## config.mk

```make
export PLATFORM = ihp-sg13g2
export DESIGN_NAME = ctx_rsp_dispatcher
export DESIGN_NICKNAME = d
export VERILOG_FILES = /design/src/rtl/ctx_rsp_dispatcher.sv
export SDC_FILE = /design/constraint.sdc
export NUM_CORES = 1
export LEC_CHECK = 0
export ABC_AREA = 0
export BUFFER_PORTS_ARGS = -buffer_cell sg13g2_buf_2
export CAP_MARGIN = 30
export CELL_PAD_IN_SITES_DETAIL_PLACEMENT = 0
export CELL_PAD_IN_SITES_GLOBAL_PLACEMENT = 1
export CORE_ASPECT_RATIO = 1.25
export CORE_MARGIN = 20
export CORE_UTILIZATION = 41
export DETAILED_ROUTE_END_ITERATION = 8
export PLACE_DENSITY_LB_ADDON = 0.1
export SKIP_CTS_REPAIR_TIMING = 1
export SKIP_LAST_GASP = 1
export SYNTH_ARGS = -nofsm -noshare
export SYNTH_HDL_FRONTEND = slang
export SYNTH_SLANG_ARGS = --single-unit
export TNS_END_PERCENT = 5
```

## constraint.sdc

```tcl
create_clock -name clk -period 9 [get_ports clk]
set_clock_uncertainty 0.05 [all_clocks]
set_input_delay 1.8 -clock clk [delete_from_list [all_inputs] [get_ports clk]]
set_output_delay 1.8 -clock clk [all_outputs]
set_load 0.1 [all_outputs]
```

## src/rtl/ctx_rsp_dispatcher.sv

```systemverilog
// ctx_rsp_dispatcher: routes tagged context responses from the key QPC data
// stage into per-channel response FIFOs (CEU, DBP, WP, RTC, RRC, EE, FE).
// Per-channel outstanding counters, kept from the issue handshake, let
// responses with no matching request be dropped and flagged.
// Optional feature: define CTX_RSP_DBG_EN to add the 64-bit debug bus
// wv_dbg_bus_rsp.
module ctx_rsp_dispatcher #(
  parameter int unsigned DATA_W = 256,
  parameter int unsigned CNT_W  = 4
) (
  input  logic              clk,
  input  logic              rst,
  input  logic              issue_valid,
  input  logic [7:0]        issue_channel,
  input  logic              rsp_valid,
  input  logic [6:0]        rsp_channel,
  input  logic [DATA_W-1:0] rsp_data,
  output logic              rsp_ready,
  input  logic [6:0]        ch_rsp_prog_full,
  output logic [6:0]        ch_rsp_wr_en,
  output logic [DATA_W-1:0] ch_rsp_data,
  output logic [6:0]        outstanding_nz,
  output logic              err_unexpected,
  output logic [6:0]        err_chan
`ifdef CTX_RSP_DBG_EN
  ,
  output logic [63:0]       wv_dbg_bus_rsp
`endif
);

  typedef enum logic {StIdle, StSend} state_t;

  state_t            state_q;
  logic [6:0]        target_q;
  logic [DATA_W-1:0] data_q;
  logic [CNT_W-1:0]  cnt_q [7];
  logic              err_q;
  logic [6:0]        err_chan_q;

  logic [6:0] nz;
  logic [6:0] issue_hit;
  logic [6:0] ovf;
  logic       wr_any;
  logic       accept;
  logic       one_hot;
  logic       legal;
  logic       drop;

  // Per-channel nonzero flags and counter-overflow detection.
  always_comb begin
    nz  = '0;
    ovf = '0;
    for (int i = 0; i < 7; i++) begin
      nz[i]  = (cnt_q[i] != '0);
      ovf[i] = issue_hit[i] & ~ch_rsp_wr_en[i] & (cnt_q[i] == '1);
    end
  end

  assign issue_hit    = (issue_valid && issue_channel[7]) ? issue_channel[6:0] : 7'd0;
  assign ch_rsp_wr_en = (state_q == StSend) ? (target_q & ~ch_rsp_prog_full) : 7'd0;
  assign wr_any       = |ch_rsp_wr_en;
  // A new response can enter only when the holding register is empty or draining now.
  assign rsp_ready    = (state_q == StIdle) | wr_any;
  assign accept       = rsp_valid & rsp_ready;
  assign one_hot      = (rsp_channel != 7'd0) && ((rsp_channel & (rsp_channel - 7'd1)) == 7'd0);
  // Legality uses the counters as they stand before this cycle's updates.
  assign legal        = one_hot && (|(rsp_channel & nz));
  assign drop         = accept & ~legal;

  assign ch_rsp_data    = data_q;
  assign outstanding_nz = nz;
  assign err_unexpected = err_q;
  assign err_chan       = err_chan_q;

  // FSM and holding register: load on legal accept, release after the write.
  always_ff @(posedge clk or posedge rst) begin
    if (rst) begin
      state_q  <= StIdle;
      target_q <= '0;
      data_q   <= '0;
    end else if (accept && legal) begin
      state_q  <= StSend;
      target_q <= rsp_channel;
      data_q   <= rsp_data;
    end else if (accept || (state_q == StSend && wr_any)) begin
      state_q <= StIdle;
    end
  end

  // Outstanding counters: issue increments, FIFO write decrements, both cancel.
  always_ff @(posedge clk or posedge rst) begin
    if (rst) begin
      for (int i = 0; i < 7; i++) cnt_q[i] <= '0;
    end else begin
      for (int i = 0; i < 7; i++) begin
        if (issue_hit[i] && !ch_rsp_wr_en[i] && cnt_q[i] != '1) begin
          cnt_q[i] <= cnt_q[i] + CNT_W'(1);
        end else if (ch_rsp_wr_en[i] && !issue_hit[i] && cnt_q[i] != '0) begin
          cnt_q[i] <= cnt_q[i] - CNT_W'(1);
        end
      end
    end
  end

  // Sticky error flag; err_chan records only the first offending event.
  always_ff @(posedge clk or posedge rst) begin
    if (rst) begin
      err_q      <= 1'b0;
      err_chan_q <= '0;
    end else if (!err_q && (drop || (|ovf))) begin
      err_q      <= 1'b1;
      err_chan_q <= drop ? rsp_channel : issue_channel[6:0];
    end
  end

`ifdef CTX_RSP_DBG_EN
  // The listed fields total 62 bits; the top two bits read as zero.
  assign wv_dbg_bus_rsp = 64'({2'b00, (state_q == StSend), target_q, nz, err_q, err_chan_q,
                               rsp_ready, ch_rsp_wr_en, ch_rsp_prog_full,
                               cnt_q[0][3:0], cnt_q[1][3:0], 16'b0});
`endif

endmodule

```

## ihp-sg13g2_excerpts/config.mk

```make
# Some lines of ihp-sg13g2/config.mk
# The design's config.mk overrides what is set with ?=.
export DONT_USE_CELLS += \
sg13g2_lgcp_1 \
sg13g2_sighold \
sg13g2_slgcp_1 \
sg13g2_dfrbp_2
export IO_PLACER_V ?= Metal2
export IO_PLACER_H ?= Metal3
export MIN_ROUTING_LAYER    ?= Metal2
export MAX_ROUTING_LAYER    ?= Metal5
```

## ihp-sg13g2_excerpts/tech.lef

```lef
# Some lines of ihp-sg13g2/lef/sg13g2_tech.lef
LAYER Metal1
  TYPE ROUTING ;
  DIRECTION HORIZONTAL ;
  PITCH 0.42 ;
  WIDTH 0.16 ;
END Metal1
LAYER Metal2
  TYPE ROUTING ;
  DIRECTION VERTICAL ;
  PITCH 0.48 ;
  WIDTH 0.20 ;
END Metal2
LAYER Metal3
  TYPE ROUTING ;
  DIRECTION HORIZONTAL ;
  PITCH 0.42 ;
  WIDTH 0.20 ;
END Metal3
LAYER Metal4
  TYPE ROUTING ;
  DIRECTION VERTICAL ;
  PITCH 0.48 ;
  WIDTH 0.20 ;
END Metal4
LAYER Metal5
  TYPE ROUTING ;
  DIRECTION HORIZONTAL ;
  PITCH 0.42 ;
  WIDTH 0.20 ;
END Metal5
# Some lines of ihp-sg13g2/lef/sg13g2_stdcell.lef
SITE CoreSite
  CLASS CORE ;
  SIZE 0.48 BY 3.78 ;
END CoreSite
```

## ihp-sg13g2_excerpts/setRC.tcl

```tcl
# Some lines of ihp-sg13g2/setRC.tcl
# Resistance in kohm and capacitance in pF, per um of wire. Final timing uses extracted values instead.
set_layer_rc -layer Metal2 -resistance 2.53519E-03 -capacitance 1.69121E-04
set_layer_rc -layer Metal3 -resistance 1.54329E-03 -capacitance 1.82832E-04
set_layer_rc -layer Metal4 -resistance 6.31424E-04 -capacitance 1.66454E-04
set_layer_rc -layer Metal5 -resistance 6.84051E-04 -capacitance 8.57431E-05
set_wire_rc -signal -resistance 2.07259E-03 -capacitance 1.73072E-04
set_wire_rc -clock -resistance 2.48603E-03 -capacitance 1.44812E-04
```

## ihp-sg13g2_excerpts/cells.lib

```liberty
/* Excerpt of the cell library that the flow read, with its values unchanged. Cells: for some kinds
   of gate, the type with the most total area after synthesis. Some cells of the worst setup path
   after synthesis are included. Some of that path's arcs have their delay table, with only the
   index points near the path's slews and loads. Where several tables fit an arc's edges, the
   slowest sets its delay; tables that set no delay on this path are left out. Other cells,
   attributes and tables are omitted. */
/* ihp-sg13g2/lib/sg13g2_stdcell_typ_1p20V_25C.lib */
library (sg13g2_stdcell_typ_1p20V_25C) {
  delay_model : table_lookup;
  capacitive_load_unit (1,pf);
  leakage_power_unit : "1pW";
  time_unit : "1ns";
  voltage_unit : "1V";
  nom_temperature : 25;
  nom_voltage : 1.2;
  operating_conditions (sg13g2_stdcell_typ_1p20V_25C) {
    process : 1;
    temperature : 25;
    voltage : 1.2;
  }
  lu_table_template (TIMING_DELAY_7x7ds1) {
    variable_1 : input_net_transition;
    variable_2 : total_output_net_capacitance;
  }
  cell (sg13g2_a221oi_1) {
    area : 14.5152;
    pin (Y) {
      direction : "output";
      function : "!((A1*A2)+(B1*B2)+C1)";
      timing () {
        related_pin : "A2";
        timing_sense : negative_unate;
        timing_type : combinational;
        when : "(A1 * B1 * !B2 * !C1)";
        cell_rise (TIMING_DELAY_7x7ds1) {
          index_1 ("0.0186, 0.0966");
          index_2 ("0.001, 0.0234");
          values ( \
            "0.118621, 0.318279", \
            "0.148888, 0.349803" \
          );
        }
      }
    }
    pin (A1) {
      direction : "input";
      capacitance : 0.00296655;
    }
    pin (A2) {
      direction : "input";
      capacitance : 0.00300247;
    }
    pin (B1) {
      direction : "input";
      capacitance : 0.00292453;
    }
    pin (B2) {
      direction : "input";
      capacitance : 0.00302059;
    }
    pin (C1) {
      direction : "input";
      capacitance : 0.0028559;
    }
  }
  cell (sg13g2_buf_16) {
    area : 45.36;
    cell_leakage_power : 1385.39;
    pin (X) {
      direction : "output";
      function : "A";
    }
    pin (A) {
      direction : "input";
      capacitance : 0.0170499;
    }
  }
  cell (sg13g2_dfrbpq_1) {
    area : 48.9888;
    cell_leakage_power : 510.516;
    pin (Q) {
      direction : "output";
      function : "IQ";
    }
    pin (CLK) {
      direction : "input";
      capacitance : 0.00276968;
    }
    pin (D) {
      direction : "input";
      capacitance : 0.00141962;
    }
    pin (RESET_B) {
      direction : "input";
      capacitance : 0.00508666;
    }
    ff (IQ,IQN) {
      clear : "RESET_B'";
      clocked_on : "CLK";
      next_state : "D";
    }
  }
  cell (sg13g2_inv_1) {
    area : 5.4432;
    pin (Y) {
      direction : "output";
      function : "!(A)";
      timing () {
        related_pin : "A";
        timing_sense : negative_unate;
        timing_type : combinational;
        cell_fall (TIMING_DELAY_7x7ds1) {
          index_1 ("0.0186, 0.0966");
          index_2 ("0.001, 0.0234");
          values ( \
            "0.0198838, 0.0721482", \
            "0.0396842, 0.11785" \
          );
        }
      }
    }
    pin (A) {
      direction : "input";
      capacitance : 0.00286745;
    }
  }
  cell (sg13g2_mux2_1) {
    area : 18.144;
    cell_leakage_power : 246.339;
    pin (X) {
      direction : "output";
      function : "(!S*A0)+(S*A1)";
    }
    pin (A0) {
      direction : "input";
      capacitance : 0.00278055;
    }
    pin (A1) {
      direction : "input";
      capacitance : 0.00288461;
    }
    pin (S) {
      direction : "input";
      capacitance : 0.00505031;
    }
  }
  cell (sg13g2_nand3b_1) {
    area : 12.7008;
    pin (Y) {
      direction : "output";
      function : "!(!A_N*B*C)";
      timing () {
        related_pin : "B";
        timing_sense : negative_unate;
        timing_type : combinational;
        cell_fall (TIMING_DELAY_7x7ds1) {
          index_1 ("0.0186, 0.0966, 0.174, 0.3294");
          index_2 ("0.0648, 0.108");
          values ( \
            "0.439816, 0.697499", \
            "0.47418, 0.73225", \
            "0.507577, 0.765987", \
            "0.572987, 0.832639" \
          );
        }
      }
    }
    pin (A_N) {
      direction : "input";
      capacitance : 0.00222256;
    }
    pin (B) {
      direction : "input";
      capacitance : 0.00297309;
    }
    pin (C) {
      direction : "input";
      capacitance : 0.00298984;
    }
  }
  cell (sg13g2_o21ai_1) {
    area : 9.072;
    cell_leakage_power : 126.64;
    pin (Y) {
      direction : "output";
      function : "!((A1+A2)*B1)";
    }
    pin (A1) {
      direction : "input";
      capacitance : 0.00337155;
    }
    pin (A2) {
      direction : "input";
      capacitance : 0.0033406;
    }
    pin (B1) {
      direction : "input";
      capacitance : 0.00320963;
    }
  }
}
```

# After elaboration in Yosys (flattened, before gate mapping)
# Index checks and enable logic that the tools add are counted.
[op_classes]
addsub = 15
n_eq_ne = 14
mux = 19
n_bitwise = 30
reduce_logical = 71
[op_table]
columns = ["cell", "n"]
rows = [
  ["4-bit two-way mux", 14],
  ["1-bit logical AND", 34],
  ["4-bit by 1-bit adder with 4-bit output, second input constant", 7],
  ["4-bit == test, second input constant", 7],
  ["4-bit != test, second input constant", 7],
  ["4-bit nonzero test", 7],
  ["4-bit by 1-bit subtractor with 4-bit output, second input constant", 7],
  ["7-bit AND", 3],
  ["7-bit two-way mux", 3],
  ["7-bit OR reduction", 3],
  ["1-bit AND", 16],
  ["2-bit nonzero test", 8],
  ["1-bit zero test", 15],
  ["1-bit NOT", 9],
  ["7-bit zero test", 1],
  ["7-bit NOT", 1],
  ["7-bit nonzero test", 1],
  ["7-bit by 1-bit subtractor with 7-bit output, second input constant", 1],
  ["1-bit logical OR", 2],
  ["1-bit two-way mux", 2],
  ["1-bit OR", 1],
]
[totals]
register_bits = 300
in_bits = 282
output_inout_bits = 279
elab_cells = 161

# Longest topological paths before layout
[logic_depth]
depth_word = 9
depth_mapped = 11
mapped_depth_nobuf = 7

# Worst setup path before layout
# No wires, ideal clock.
[synth_path]
path_kind = "in2out"
from = "input ch_rsp_prog_full[4]"
to = "output rsp_ready"
arrival_ns = 2.676
required_ns = 7.150
slack_ns = 4.474
cell_stages = 3
n_path_buf = 0
cell_sequence = "inv_1 -> a221oi_1 -> nand3b_1"
[synth_between]
elab_chain_len = 5
[synth_lines]
columns = ["element", "line_no", "rtl"]
rows = [
  ["start, declared", "19", "input logic [6:0] ch_rsp_prog_full,"],
  ["7-bit NOT", "60", "assign ch_rsp_wr_en = (state_q == StSend) ? (target_q & ~ch_rsp_prog_full) : 7'd0;"],
  ["7-bit AND", "60", ""],
  ["7-bit two-way mux", "60", ""],
  ["7-bit OR reduction", "61", "assign wr_any = |ch_rsp_wr_en;"],
  ["1-bit OR", "63", "assign rsp_ready = (state_q == StIdle) | wr_any;"],
  ["end, declared", "18", "output logic rsp_ready,"],
]
# No other way between the ends.

# Final worst setup path
[layout_path]
from = "input ch_rsp_prog_full[3]"
to = "output rsp_ready"
# Same word-level chain as after synthesis.

# Cells and area after synthesis, for the excerpt's cell types
[synth_cells_by_type]
columns = ["cell_type", "n", "area_um2"]
rows = [
  ["dfrbpq_1", 300, 14696.6],
  ["mux2_1", 270, 4898.9],
  ["buf_16", 29, 1315.4],
  ["o21ai_1", 38, 344.7],
  ["a221oi_1", 19, 275.8],
  ["inv_1", 36, 196.0],
  ["nand3b_1", 10, 127.0],
  ["other types (26)", 244, 2521.7],
  ["total", 946, 24376.1],
]

# Slew, load and delay along the worst setup path after synthesis
# No wires, ideal clock.
[synth_path_start]
path_kind = "in2out"
port_arrival_ns = 1.8000
[synth_arcs]
columns = ["cell_type", "arc", "edge_in_out", "in_slew_ns", "load_cap_pF", "cell_delay_ns"]
rows = [
  ["inv_1", "A to Y", "rise to fall", 0.0000, 0.0030, 0.0192],
  ["a221oi_1", "A2 to Y", "fall to rise", 0.0125, 0.0031, 0.1348],
  ["nand3b_1", "B to Y", "rise to fall", 0.1089, 0.1053, 0.7216],
]
[synth_path_end]
arrival_ns = 2.6756
required_ns = 7.1500
slack_ns = 4.4744

==> impl_metrics.env <==
export IMPL_outcome="completed"
export IMPL_r2r_start="cnt_q[9]"
export IMPL_min_period_ns=4.42
export IMPL_detail_route_antenna_nets=0
export IMPL_fin_crit_sh=0.492
export IMPL_cts_made_buffers=47
export IMPL_syn_to_final_growth_pct=24.8
export IMPL_netlist_top_cells_count="dfrbpq_1 (300), mux2_1 (270), o21ai_1 (38)"
export IMPL_final_max_slew_violation_count=0
export IMPL_dieArea_um2=80700
export IMPL_finalSetupViolCount=0
export IMPL_hp_start="err_chan[0]"
export IMPL_ios=561
export IMPL_hold_path_class="reg -> reg"
export IMPL_top_layer="Metal4"
export IMPL_drt_pass1_iter_count=4
export IMPL_tns_ns=0
export IMPL_track_usage=0.0911
export IMPL_required_ns=7.15
export IMPL_worstRegToRegCells=13
export IMPL_synth_distinct_cells=33
export IMPL_fin_nets=1868
export IMPL_r2r_slack_ns=6.24
export IMPL_cts_buffer_depth=3
export IMPL_synth_seq_cells=300
export IMPL_syn_inst=946
export IMPL_dr_first_iter_drc_count=343
export IMPL_p_leak_nw=1980
export IMPL_metal2Wirelength_mm=27.9
export IMPL_start_util=0.417
export IMPL_rows=71
export IMPL_worstSetupPathType="in -> out"
export IMPL_drt_wirelength_per_cell_um=36.8
export IMPL_crit_fanout=6
export IMPL_grt_overflow=0
export IMPL_reg2reg_to="ch_rsp_data[65]"
export IMPL_cap_violations=0
export IMPL_wl_metal3_mm=30.2
export IMPL_vdd_drop_max_v=0.00281
export IMPL_post_synth_top_count_cell="dfrbpq_1"
export IMPL_die_y_um=313
export IMPL_powerDensity_nw_per_um2=193
export IMPL_synth_top_area_share=0.603
export IMPL_yosys_top_cells_area="dfrbpq_1 (60%), mux2_1 (20%), buf_16 (5.4%), o21ai_1 (1.4%), a221oi_1 (1.1%)"
export IMPL_grt_pass1_vias=10400
export IMPL_remaining_drc_errors=0
export IMPL_root_buffer="buf_8"
export IMPL_cp_start_kind="primary input"
export IMPL_rsz0062_at_grt="false"
export IMPL_antenna_found_initial=0
export IMPL_port_buffer_count=560
export IMPL_taps=0
export IMPL_grt_pass1_wl_mm=81.5
export IMPL_slew_headroom=0.858
export IMPL_wl_metal4_um=322
export IMPL_vias=9283
export IMPL_synth_area_um2=24400
export IMPL_synth_top_cell_by_area="dfrbpq_1"
export IMPL_avgSynthCellArea_um2=25.8
export IMPL_max_freq_mhz=226
export IMPL_drive_gt1_frac=0.388
export IMPL_wl_mm=58.4
export IMPL_cts_tree="done"
export IMPL_hpwlAfterDp_mm=48.9
export IMPL_syn_nets=1228
export IMPL_clkLatencyLatePin_ns=0.31
export IMPL_cp_end_kind="output port"
export IMPL_path_clk_slew_ns=0.03
export IMPL_cts_htree_levels=3
export IMPL_fp_dieW_um=258
export IMPL_drv_fanout=0
export IMPL_grt_max_degree=9
export IMPL_report_power_total_mw=5.86
export IMPL_holdPathEnd="err_chan[0]"
export IMPL_worst_pin_slew_ns=0.356
export IMPL_clock_sinks=300
export IMPL_timing_hold_violations_final=0
export IMPL_yosysWarningCount=1
export IMPL_synth_flop_cell="dfrbpq_1"
export IMPL_hold_path_depth=2
export IMPL_cp_arrival_ns=2.57
export IMPL_place_gp_congestion=0.649
export IMPL_diodes=0
export IMPL_yosysSeqAreaShare=0.603
export IMPL_core_area_um2=58500
export IMPL_vias_per_cell=5.85
layer usage:
| layer | track usage | up-vias |
|---|---|---|
| Metal1 | - | 4872 |
| Metal2 | 0.196 | 4339 |
| Metal5 | 0 | - |
| Metal4 | 0.000637 | 0 |
| Metal3 | 0.169 | 72 |
layout by cell type, fill, tap and decap left out, drive strengths merged, types with 12 or more instances in the layout:
cell type,count
nor2,20
a21oi,28
a21o,12
buf,718
nand2,20
a221oi,19
mux2,270
o21ai,38
nand4,13
dfrbpq,300
inv,37
nand2b,18
critical path, cell delays in order:
cell	delay, ns
buf_2	0.06
nand3b_1	0.27
nand3b_1	0.17
buf_2	0.27
cell families after synthesis:
logic type	after synthesis	share of synthesized area
XOR/XNOR	8	0.00476
multiplexers	270	0.201
AND/OR/NAND/NOR	148	0.0604
buffers and inverters	114	0.0843
AO/OA/AOI/OAI	106	0.0466
flip-flops	300	0.603
where the power goes:
part / switching, mW / internal [mW] / total [mW]
registers: 0.175 / 2.40 / 2.57
clock network: 0.385 / 0.718 / 1.10
logic: 1.69 / 0.491 / 2.18
how the worst max path moves through the flow:
stage / start / cells past startpoint / end
detailed placement: ch_rsp_prog_full[3] / 4 / rsp_ready
CTS: ch_rsp_prog_full[3] / 4 / rsp_ready
floorplan: rst / 1 / ch_rsp_data[0]
finish: ch_rsp_prog_full[3] / 4 / rsp_ready
global route: ch_rsp_prog_full[3] / 4 / rsp_ready
global placement: ch_rsp_prog_full[3] / 4 / rsp_ready
flip-flops by register name (all words and copies together), names as in the netlist:
signal          cells
ch_rsp_data       256
cnt_q              28
err_chan            7
err_unexpected      1
state_q             1
target_q            7
metrics by stage:
stage,hold WS (ns),worst slack [ns],area [µm²],instances,util
after floorplan,0.249,1.88,24400,946,-
after global placement,0.239,4.59,28400,1537,0.485
after detailed placement,0.240,4.57,28400,1537,0.485
after CTS,0.245,4.57,30400,1587,0.520
after global routing,0.262,4.50,30400,1587,0.520
final,0.246,4.58,30400,1587,0.520
cell type report:
| cell class | instances | area, µm² |
|---|---|---|
| Inverter | 36 | 196 |
| Clock inverter | 1 | 10.9 |
| Timing Repair Buffer | 669 | 5870 |
| Clock buffer | 49 | 2030 |
| Fill cell | 3208 | 28100 |
| Sequential cell | 300 | 14700 |
| Multi-Input combinational cell | 532 | 7620 |
Note: power is estimated with default switching activity, not from simulation.
